## src/rtl/fetch_stage_pkg.sv

```systemverilog
// Shared pipeline definitions for the fetch stage: next-PC select codes,
// the bubble instruction word and the fetch FSM state type.
package fetch_stage_pkg;

    localparam logic [1:0] PCSRC_SEQ = 2'b00;
    localparam logic [1:0] PCSRC_BR  = 2'b01;
    localparam logic [1:0] PCSRC_J   = 2'b10;

    localparam logic [31:0] NOP_INSTR = 32'h0000_0000;

    typedef enum logic [1:0] {
        ST_WAIT    = 2'b00,
        ST_HOLD    = 2'b01,
        ST_DISCARD = 2'b10
    } fetch_state_t;

    // MIPS J-type target: keep the 256 MB region of the delay-slot PC.
    function automatic logic [31:0] jump_target(input logic [3:0]  pc4_region,
                                                input logic [25:0] jump_index);
        return {pc4_region, jump_index, 2'b00};
    endfunction

endpackage

```

## src/rtl/fetch_next_pc.sv

```systemverilog
// Next fetch address select: sequential, ID-stage branch target or J-type
// jump built from the instruction currently held in IF/ID.
module fetch_next_pc
    import fetch_stage_pkg::*;
(
    input  logic [31:0] pc,
    input  logic [1:0]  pc_src,
    input  logic [31:0] branch_target,
    input  logic [3:0]  pc4_region,
    input  logic [25:0] jump_index,
    output logic [31:0] next_pc
);

    always_comb begin
        next_pc = pc + 32'd4;
        case (pc_src)
            PCSRC_BR: next_pc = branch_target;
            PCSRC_J:  next_pc = jump_target(pc4_region, jump_index);
            default:  next_pc = pc + 32'd4;
        endcase
    end

endmodule

```

## src/rtl/fetch_stage.sv

```systemverilog
// Instruction fetch: owns the PC and IF/ID register, runs the imem req/ack
// handshake and squashes in-flight fetches on branch/jump redirects.
//
//   state      | meaning
//   -----------+-----------------------------------------------------------
//   ST_WAIT    | request outstanding for address pc
//   ST_HOLD    | word arrived during a stall, parked in hold; no request
//   ST_DISCARD | request for a squashed address still open; its data is dropped
module fetch_stage
    import fetch_stage_pkg::*;
#(
    parameter logic [31:0] RESET_PC = 32'h0000_0000
) (
    input  logic        clk,
    input  logic        rst_n,
    input  logic        pc_write,
    input  logic        if_id_write,
    input  logic        if_id_bubble,
    input  logic [1:0]  pc_src,
    input  logic [31:0] branch_target,
    output logic        imem_req,
    output logic [31:0] imem_addr,
    input  logic        imem_ack,
    input  logic [31:0] imem_rdata,
    output logic [31:0] pc,
    output logic [31:0] if_id_instr,
    output logic [31:0] if_id_pc4,
    output logic        if_id_valid
);

    fetch_state_t state, state_nx;
    logic [31:0]  hold, hold_nx;
    logic [31:0]  stale_addr, stale_addr_nx;
    logic [31:0]  pc_nx, instr_nx, pc4_nx;
    logic         valid_nx;
    logic [31:0]  next_pc, pc_plus4;
    logic         stall, flush, fetch_ok;

    fetch_next_pc u_next_pc (
        .pc            (pc),
        .pc_src        (pc_src),
        .branch_target (branch_target),
        .pc4_region    (if_id_pc4[31:28]),
        .jump_index    (if_id_instr[25:0]),
        .next_pc       (next_pc)
    );

    assign pc_plus4 = pc + 32'd4;
    assign stall    = ~pc_write | ~if_id_write;
    assign flush    = if_id_bubble | (pc_src != PCSRC_SEQ);

    // Gated by rst_n so a request is dropped in the reset cycle itself.
    assign imem_req  = rst_n & (state != ST_HOLD);
    assign imem_addr = (state == ST_DISCARD) ? stale_addr : pc;
    assign fetch_ok  = imem_req & imem_ack;

    always_comb begin
        state_nx      = state;
        hold_nx       = hold;
        stale_addr_nx = stale_addr;
        pc_nx         = pc;
        instr_nx      = if_id_instr;
        pc4_nx        = if_id_pc4;
        valid_nx      = if_id_valid;

        if (flush || (!stall && !(state == ST_HOLD) &&
                      !(state == ST_WAIT && fetch_ok))) begin
            instr_nx = NOP_INSTR;
            pc4_nx   = 32'h0;
            valid_nx = 1'b0;
        end

        case (state)
            ST_WAIT: begin
                if (flush) begin
                    pc_nx = next_pc;
                    if (!fetch_ok) begin
                        state_nx      = ST_DISCARD;
                        stale_addr_nx = pc;
                    end
                end else if (fetch_ok && !stall) begin
                    instr_nx = imem_rdata;
                    pc4_nx   = pc_plus4;
                    valid_nx = 1'b1;
                    pc_nx    = pc_plus4;
                end else if (fetch_ok) begin
                    hold_nx  = imem_rdata;
                    state_nx = ST_HOLD;
                end
            end
            ST_HOLD: begin
                if (flush) begin
                    pc_nx    = next_pc;
                    hold_nx  = 32'h0;
                    state_nx = ST_WAIT;
                end else if (!stall) begin
                    instr_nx = hold;
                    pc4_nx   = pc_plus4;
                    valid_nx = 1'b1;
                    pc_nx    = pc_plus4;
                    hold_nx  = 32'h0;
                    state_nx = ST_WAIT;
                end
            end
            ST_DISCARD: begin
                if (flush) begin
                    pc_nx = next_pc;
                end
                if (fetch_ok) begin
                    state_nx = ST_WAIT;
                end
            end
            default: begin
                state_nx = ST_WAIT;
            end
        endcase
    end

    always_ff @(posedge clk) begin
        if (!rst_n) begin
            state       <= ST_WAIT;
            hold        <= 32'h0;
            stale_addr  <= 32'h0;
            pc          <= RESET_PC;
            if_id_instr <= NOP_INSTR;
            if_id_pc4   <= 32'h0;
            if_id_valid <= 1'b0;
        end else begin
            state       <= state_nx;
            hold        <= hold_nx;
            stale_addr  <= stale_addr_nx;
            pc          <= pc_nx;
            if_id_instr <= instr_nx;
            if_id_pc4   <= pc4_nx;
            if_id_valid <= valid_nx;
        end
    end

endmodule
```

## config.mk

```make
export PLATFORM = ihp-sg13g2
export DESIGN_NAME = fetch_stage
export DESIGN_NICKNAME = d
export VERILOG_FILES = /design/src/rtl/fetch_stage_pkg.sv /design/src/rtl/fetch_next_pc.sv /design/src/rtl/fetch_stage.sv
export SDC_FILE = /design/constraint.sdc
export NUM_CORES = 1
export LEC_CHECK = 0
export BUFFER_PORTS_ARGS = -buffer_cell sg13g2_buf_2
export CAP_MARGIN = 10
export CORE_UTILIZATION = 45
export CTS_CLUSTER_DIAMETER = 150
export DETAILED_ROUTE_END_ITERATION = 10
export HOLD_SLACK_MARGIN = 0.02
export MAX_ROUTING_LAYER = Metal4
export PLACE_DENSITY = 0.76
export REMOVE_ABC_BUFFERS = 1
export SETUP_SLACK_MARGIN = 0.02
export SLEW_MARGIN = 25
export SYNTH_ARGS = -nofsm -noshare
export SYNTH_HDL_FRONTEND = slang
export SYNTH_SLANG_ARGS = --single-unit
```

## constraint.sdc

```tcl
create_clock -name clk -period 1.49 [get_ports clk]
set_input_delay 0.2235 -clock clk [delete_from_list [all_inputs] [get_ports clk]]
set_output_delay 0.2235 -clock clk [all_outputs]
set_load 0.05 [all_outputs]
```

== Word level (Yosys, flattened, before mapping) ==
Index checks and enable logic that the tools add are counted.

* Output and inout bits: 130
* Input bits: 72
* Register bits: 163

* Equality and inequality tests: 15
* Multiplexer cells: 40
* $add $sub $neg: 1
* Bitwise logic cells: 7
* Reduce and logical (&&, ||, !) cells: 16

{| class="wikitable"
|+ Operators with widths
! operator !! count
|-
| $mux W32 || 21
|-
| $pmux W32 S2 || 4
|-
| $pmux W32 S3 || 1
|-
| $add A32 B3 Y32 const B || 1
|-
| $mux W2 || 7
|-
| $ne A3 B3 Y1 const B || 4
|-
| $ne A2 B2 Y1 const B || 5
|-
| $reduce_and A5 Y1 || 2
|-
| $pmux W2 S3 || 1
|-
| $mux W1 || 5
|-
| $eq A2 B1 Y1 const B || 2
|-
| $eq A2 B2 Y1 const B || 2
|-
| $logic_and A1 B1 Y1 || 4
|-
| $reduce_and A4 Y1 || 1
|-
| $reduce_bool A2 Y1 || 2
|-
| $logic_not A1 Y1 || 3
|-
| $ne A3 B2 Y1 const B || 1
|-
| $not A1 Y1 || 3
|-
| $reduce_and A3 Y1 || 1
|-
| $reduce_bool A3 Y1 || 1
|-
| $and A1 B1 Y1 || 2
|-
| $logic_not A2 Y1 || 1
|-
| $ne A2 B1 Y1 const B || 1
|-
| $or A1 B1 Y1 || 2
|-
| 2 further kinds || 2
|}

== Longest topological paths before layout ==
* Depth in word-level cells: 11
* Depth in mapped cells: 10

== Hierarchy ==
From an unflattened synthesis, not the netlist that was laid out.

* Cell total of the unflattened synthesis: 1190
* Area total of the unflattened synthesis: 17754.1 µm²

{| class="wikitable"
|+ By module, submodules not included
! module !! area an instance (µm²) !! cells each !! seq. area each (µm²) !! times used
|-
| fetch_stage || 15823.9 || 997 || 7985.2 || 1
|-
| fetch_next_pc || 1930.3 || 193 || 0.0 || 1
|}

== Worst setup path before layout ==
OpenSTA, ideal clock, no wires.

* Path type: reg-to-reg
* From: register pc[13]
* To: register if_id_pc4[31]
* Arrival: 1551 ps
* Required time: 1362 ps
* Cell stages (with the launch flop): 10
* Clock period less this slack: 1679 ps
* Path slack: -189 ps
* Buffers on the path: 3
* Path through: dfrbpq_1 > buf_16 > and4_1 > buf_8 > nand4_1 > buf_4 > nor4_2 > nand4_1 > xnor2_1 > o21ai_1

* Word-level cells in the longest chain between the ends: 4

{| class="wikitable"
|+ RTL lines
! item !! line !! text
|-
| start: declaration || fetch_stage.sv:25 || <nowiki>output logic [31:0] pc,</nowiki>
|-
| start signal: assignment || fetch_stage.sv:132 || <nowiki>pc <= pc_nx;</nowiki>
|-
| $add A32 B3 Y32 (*) || fetch_stage.sv:48 || <nowiki>assign pc_plus4 = pc + 32'd4;</nowiki>
|-
| $mux W32, on equally long branches || fetch_stage.sv:96, fetch_stage.sv:81 ||
|-
| $mux W32, on equally long branches || fetch_stage.sv:92, fetch_stage.sv:75 ||
|-
| $pmux W32 S2 (*) || fetch_stage.sv:73 || <nowiki>case (state)</nowiki>
|-
| end signal: assignment || fetch_stage.sv:134 || <nowiki>if_id_pc4 <= pc4_nx;</nowiki>
|-
| end: declaration || fetch_stage.sv:27 || <nowiki>output logic [31:0] if_id_pc4,</nowiki>
|}

Mark *: on every way between the ends. The rest lies on a longest branch, timed or not.
A chain may end at the register's enable or synchronous reset.

== Worst setup path after layout ==
* From: register state[0]
* To: register stale_addr[23]

* Word-level cells in the longest chain between the ends: 5

{| class="wikitable"
|+ RTL lines
! item !! line !! text
|-
| start: declaration || fetch_stage.sv:31 || <nowiki>fetch_state_t state, state_nx;</nowiki>
|-
| start signal: assignment || fetch_stage.sv:129 || <nowiki>state <= state_nx;</nowiki>
|-
| $ne A2 B1 Y1 || fetch_stage.sv:53 || <nowiki>assign imem_req = rst_n & (state != ST_HOLD);</nowiki>
|-
| $and A1 B1 Y1 || fetch_stage.sv:53 ||
|-
| $and A1 B1 Y1 || fetch_stage.sv:55 || <nowiki>assign fetch_ok = imem_req & imem_ack;</nowiki>
|-
| $not A1 Y1 (no line) || -- ||
|-
| $reduce_and A3 Y1 (no line) (*) || -- ||
|-
| end signal: assignment || fetch_stage.sv:131 || <nowiki>stale_addr <= stale_addr_nx;</nowiki>
|-
| end: declaration || fetch_stage.sv:33 || <nowiki>logic [31:0] stale_addr, stale_addr_nx;</nowiki>
|}

Marks and branches as above.

==> flow_summary.yaml <==
status:
  status: "finished, violations left"
  violations: "max-fanout violations"
place:
  place_congestion: 0.6589
  dp_slack_ps: -49.73
  dp_hpwl_mm: 32.85
  portBuffers: 201
critical_path:
  critPathCaptureType: "flop"
  crit_family: "buffers and inverters"
  r2r_setup_slack_ps: 50
  crit_type: "flop to flop"
  crit_buf_inv: 5
  critPathArrivalTime_ps: 1700
  crit_chain: "a21oi_1 -> buf_1 -> inv_1 -> nor3_1 -> buf_2 -> buf_8 -> buf_2 -> nand2_1 -> a21oi_1"
  cp-start-kind: "flop"
  worstPathRequired_ps: 1740
  cp_slowest_cell: "dfrbpq_2"
  worst-path-max-fanout: 8
  critical_path.max_stage_delay_ps: 210
synthesis:
  ys_seq_area_share_pct: 49.37
  synth-seq-cells: 163
  synth.most_common_cell: "dfrbpq_1"
  yosysTopAreaCellShare_pct: 49.37
  yosysUniqueCellTypes: 33
  ys_top_cells_by_area: "dfrbpq_1 49%, a21oi_1 6.7%, nand2_1 6.3%"
  synth_ff_type: "dfrbpq_1"
  yosysTopAreaCell: "dfrbpq_1"
  syn_inst: 1018
  muxShareOfSynthArea_pct: 3.478
  synth_compound_area_share_pct: 17.12
  synth_area_um2: 16180
  synth_comb_area_leader: "simple AND/OR/NAND/NOR gates"
  synth.avg_cell_area_um2: 15.89
  synth-warning-count: 1
  synthSimpleGateAreaFrac_pct: 19.90
  yosys-top-cells-count: "163 x dfrbpq_1, 141 x nand2_1, 119 x a21oi_1, 80 x nor2_1, 76 x o21ai_1"
  synth_xor_area_share_pct: 2.603
routing:
  wl_per_cell_um: 27.59
  ant_nets: 0
  drt-total-wl_mm: 41.93
  drt-initial-drc-count: 562
  wl_metal2_mm: 21.16
  metal3_wirelength_mm: 17.73
  firstDrtPassIters: 4
  drc_errors: 0
  vias: 8929
  wl_metal4_mm: 3.042
  via_per_inst: 5.874
timing:
  hold_viol_final: 0
  slew_headroom_pct: 88.14
  setup_viol: 0
  whs_ps: 41.37
  setup_ws_ps: 45.62
  fmax_ghz: 0.6923
  period_share_pct: 96.94
  rsz0062_at_grt: "true"
  tightest_slew_ps: 297.3
  drv_fanout: 1
  clock_skew_ps: 23.68
  period_needed_ps: 1444
  drv_slew: 0
pwr:
  powerDensity_nw_per_um2: 545.8
  power.leakage_nw: 963.2
  irDropWorstVdd_mv: 17.67
grt:
  grt_max_degree: 17
  grt_pass1_wl_mm: 63.24
  grt_overflow_total: 0
  track_usage_pct: 15.00
  antenna_found_initial: 0
  grt_pass1_vias: 9008
clocking:
  cts_root_buf: "buf_8"
  clk_latency_ps: 390
  clkTransAtPathRegs_ps: 30
  cts_tree: "done"
  htree_levels: 5
  cts.path.max_buffers: 3
  cts_buffers: 49
  cts_num_sinks: 163
die:
  die-area_um2: 50440
  tap_cells: 0
  core_area_um2: 35030
  ios: 202
  die_w_um: 224.6
  die-height_um: 224.6
  initial_utilization_pct: 46.18
  num_rows: 49
layout:
  drive_above_1_share_pct: 21.05
  layout.nets: 1591
  area_growth_pct: 35.15
  fin_util_pct: 62.41
  n_fill_cell: 1846
  multiInputGateArea_um2: 6995
  diodes: 0
  register_area_um2: 7991
worst_hold_path:
  hp-class: "primary input to flop"
flow_run:
  drv_cap: 0
-- kinds of logic after synthesis --
logic type	count (synthesis)
and+or+nand+nor	380
AOI/OAI and AO/OA	282
DFF	163
buffers and inverters	132
muxes	31
xor gates and xnor gates	29
other	1
-- placed cells by master, fill, tap and decap left out, types with 12 or more instances in the layout --
cell type,synthesis,routed
o21ai_1,76,76
mux2_1,31,30
inv_1,17,19
tiehi,1,163
nor2_1,80,79
nor4_1,13,13
a22oi_1,66,66
nand3_1,28,28
a21o_1,12,12
nand2_1,141,137
buf_1,72,135
buf_8,9,60
buf_4,7,18
buf_16,1,18
nor3_1,16,16
xnor2_1,20,20
buf_2,26,207
nand4_1,17,17
nand2b_1,53,53
dlygate4sd3_1,0,14
a21oi_1,119,119
dfrbpq_1,163,160
-- path summary, 6_finish.rpt --
path / start / to / cells past startpoint
hold / removal: imem_rdata[12] / hold[12] / 3
setup / recovery: state[0] / stale_addr[23] / 9
hold reg to reg: if_id_pc4[24] / if_id_pc4[24] / 2
setup reg to reg: state[0] / stale_addr[23] / 9
-- final cells by class --
class / instances / share of cell area, %
Inverter: 17 / 0.4482
Tie cell: 163 / 5.411
Sequential cell: 163 / 36.55
Multi-Input combinational cell: 722 / 31.99
Clock buffer: 49 / 6.880
Timing Repair Buffer: 403 / 18.64
Clock inverter: 3 / 0.07470
-- sequential cells by signal, summed over array words and instances (netlist names) --
register	cells
hold	32
if_id_instr	32
if_id_pc4	32
if_id_valid	1
pc	32
stale_addr	32
state	2
-- per-stage QoR --
stage / instances / cell area, um2 / TNS, ps / power, mW
after floorplan: 1065 / 16230 / -124340 / 6.790
after global placement: 1435 / 19520 / -140.9 / 7.177
after detailed placement: 1435 / 19520 / -231.0 / 7.198
after CTS: 1504 / 21560 / 0 / 11.93
after global routing: 1520 / 21860 / -50.49 / 12.29
final: 1520 / 21860 / 0 / 11.93
-- power by group --
group	internal, mW	switching, mW	total (mW)
clock network	3.19	1.48	4.67
logic	0.444	0.677	1.12
registers	6.08	0.0565	6.14
total	9.72	2.21	11.9
-- timing repair --
item | in CTS | in global routing
setup buffers | 5 | 14
gates resized for setup | 44 | 23
endpoints found under the setup margin | 35 | 44
endpoints found under the hold margin | 12 | 2
hold buffers | 12 | 2
pin swaps | 2 | 5
-- layer usage --
metal,vias to the layer above,GRT usage (%),part of all wire [%]
Metal5,-,-,0
Metal4,0,1.431,7.3
Metal3,320,16.01,42
Metal2,4108,27.28,50
Metal1,4501,-,-
-- worst reg2reg max path, delay by kind of cell, from the launching register on --
kind | cells | stage delay, ps
AO/OA/AOI/OAI | 2 | 240
buffers and inverters | 5 | 620
flip-flops | 1 | 210
AND/OR/NAND/NOR | 2 | 260
Note: power is estimated with default switching activity, not from simulation.
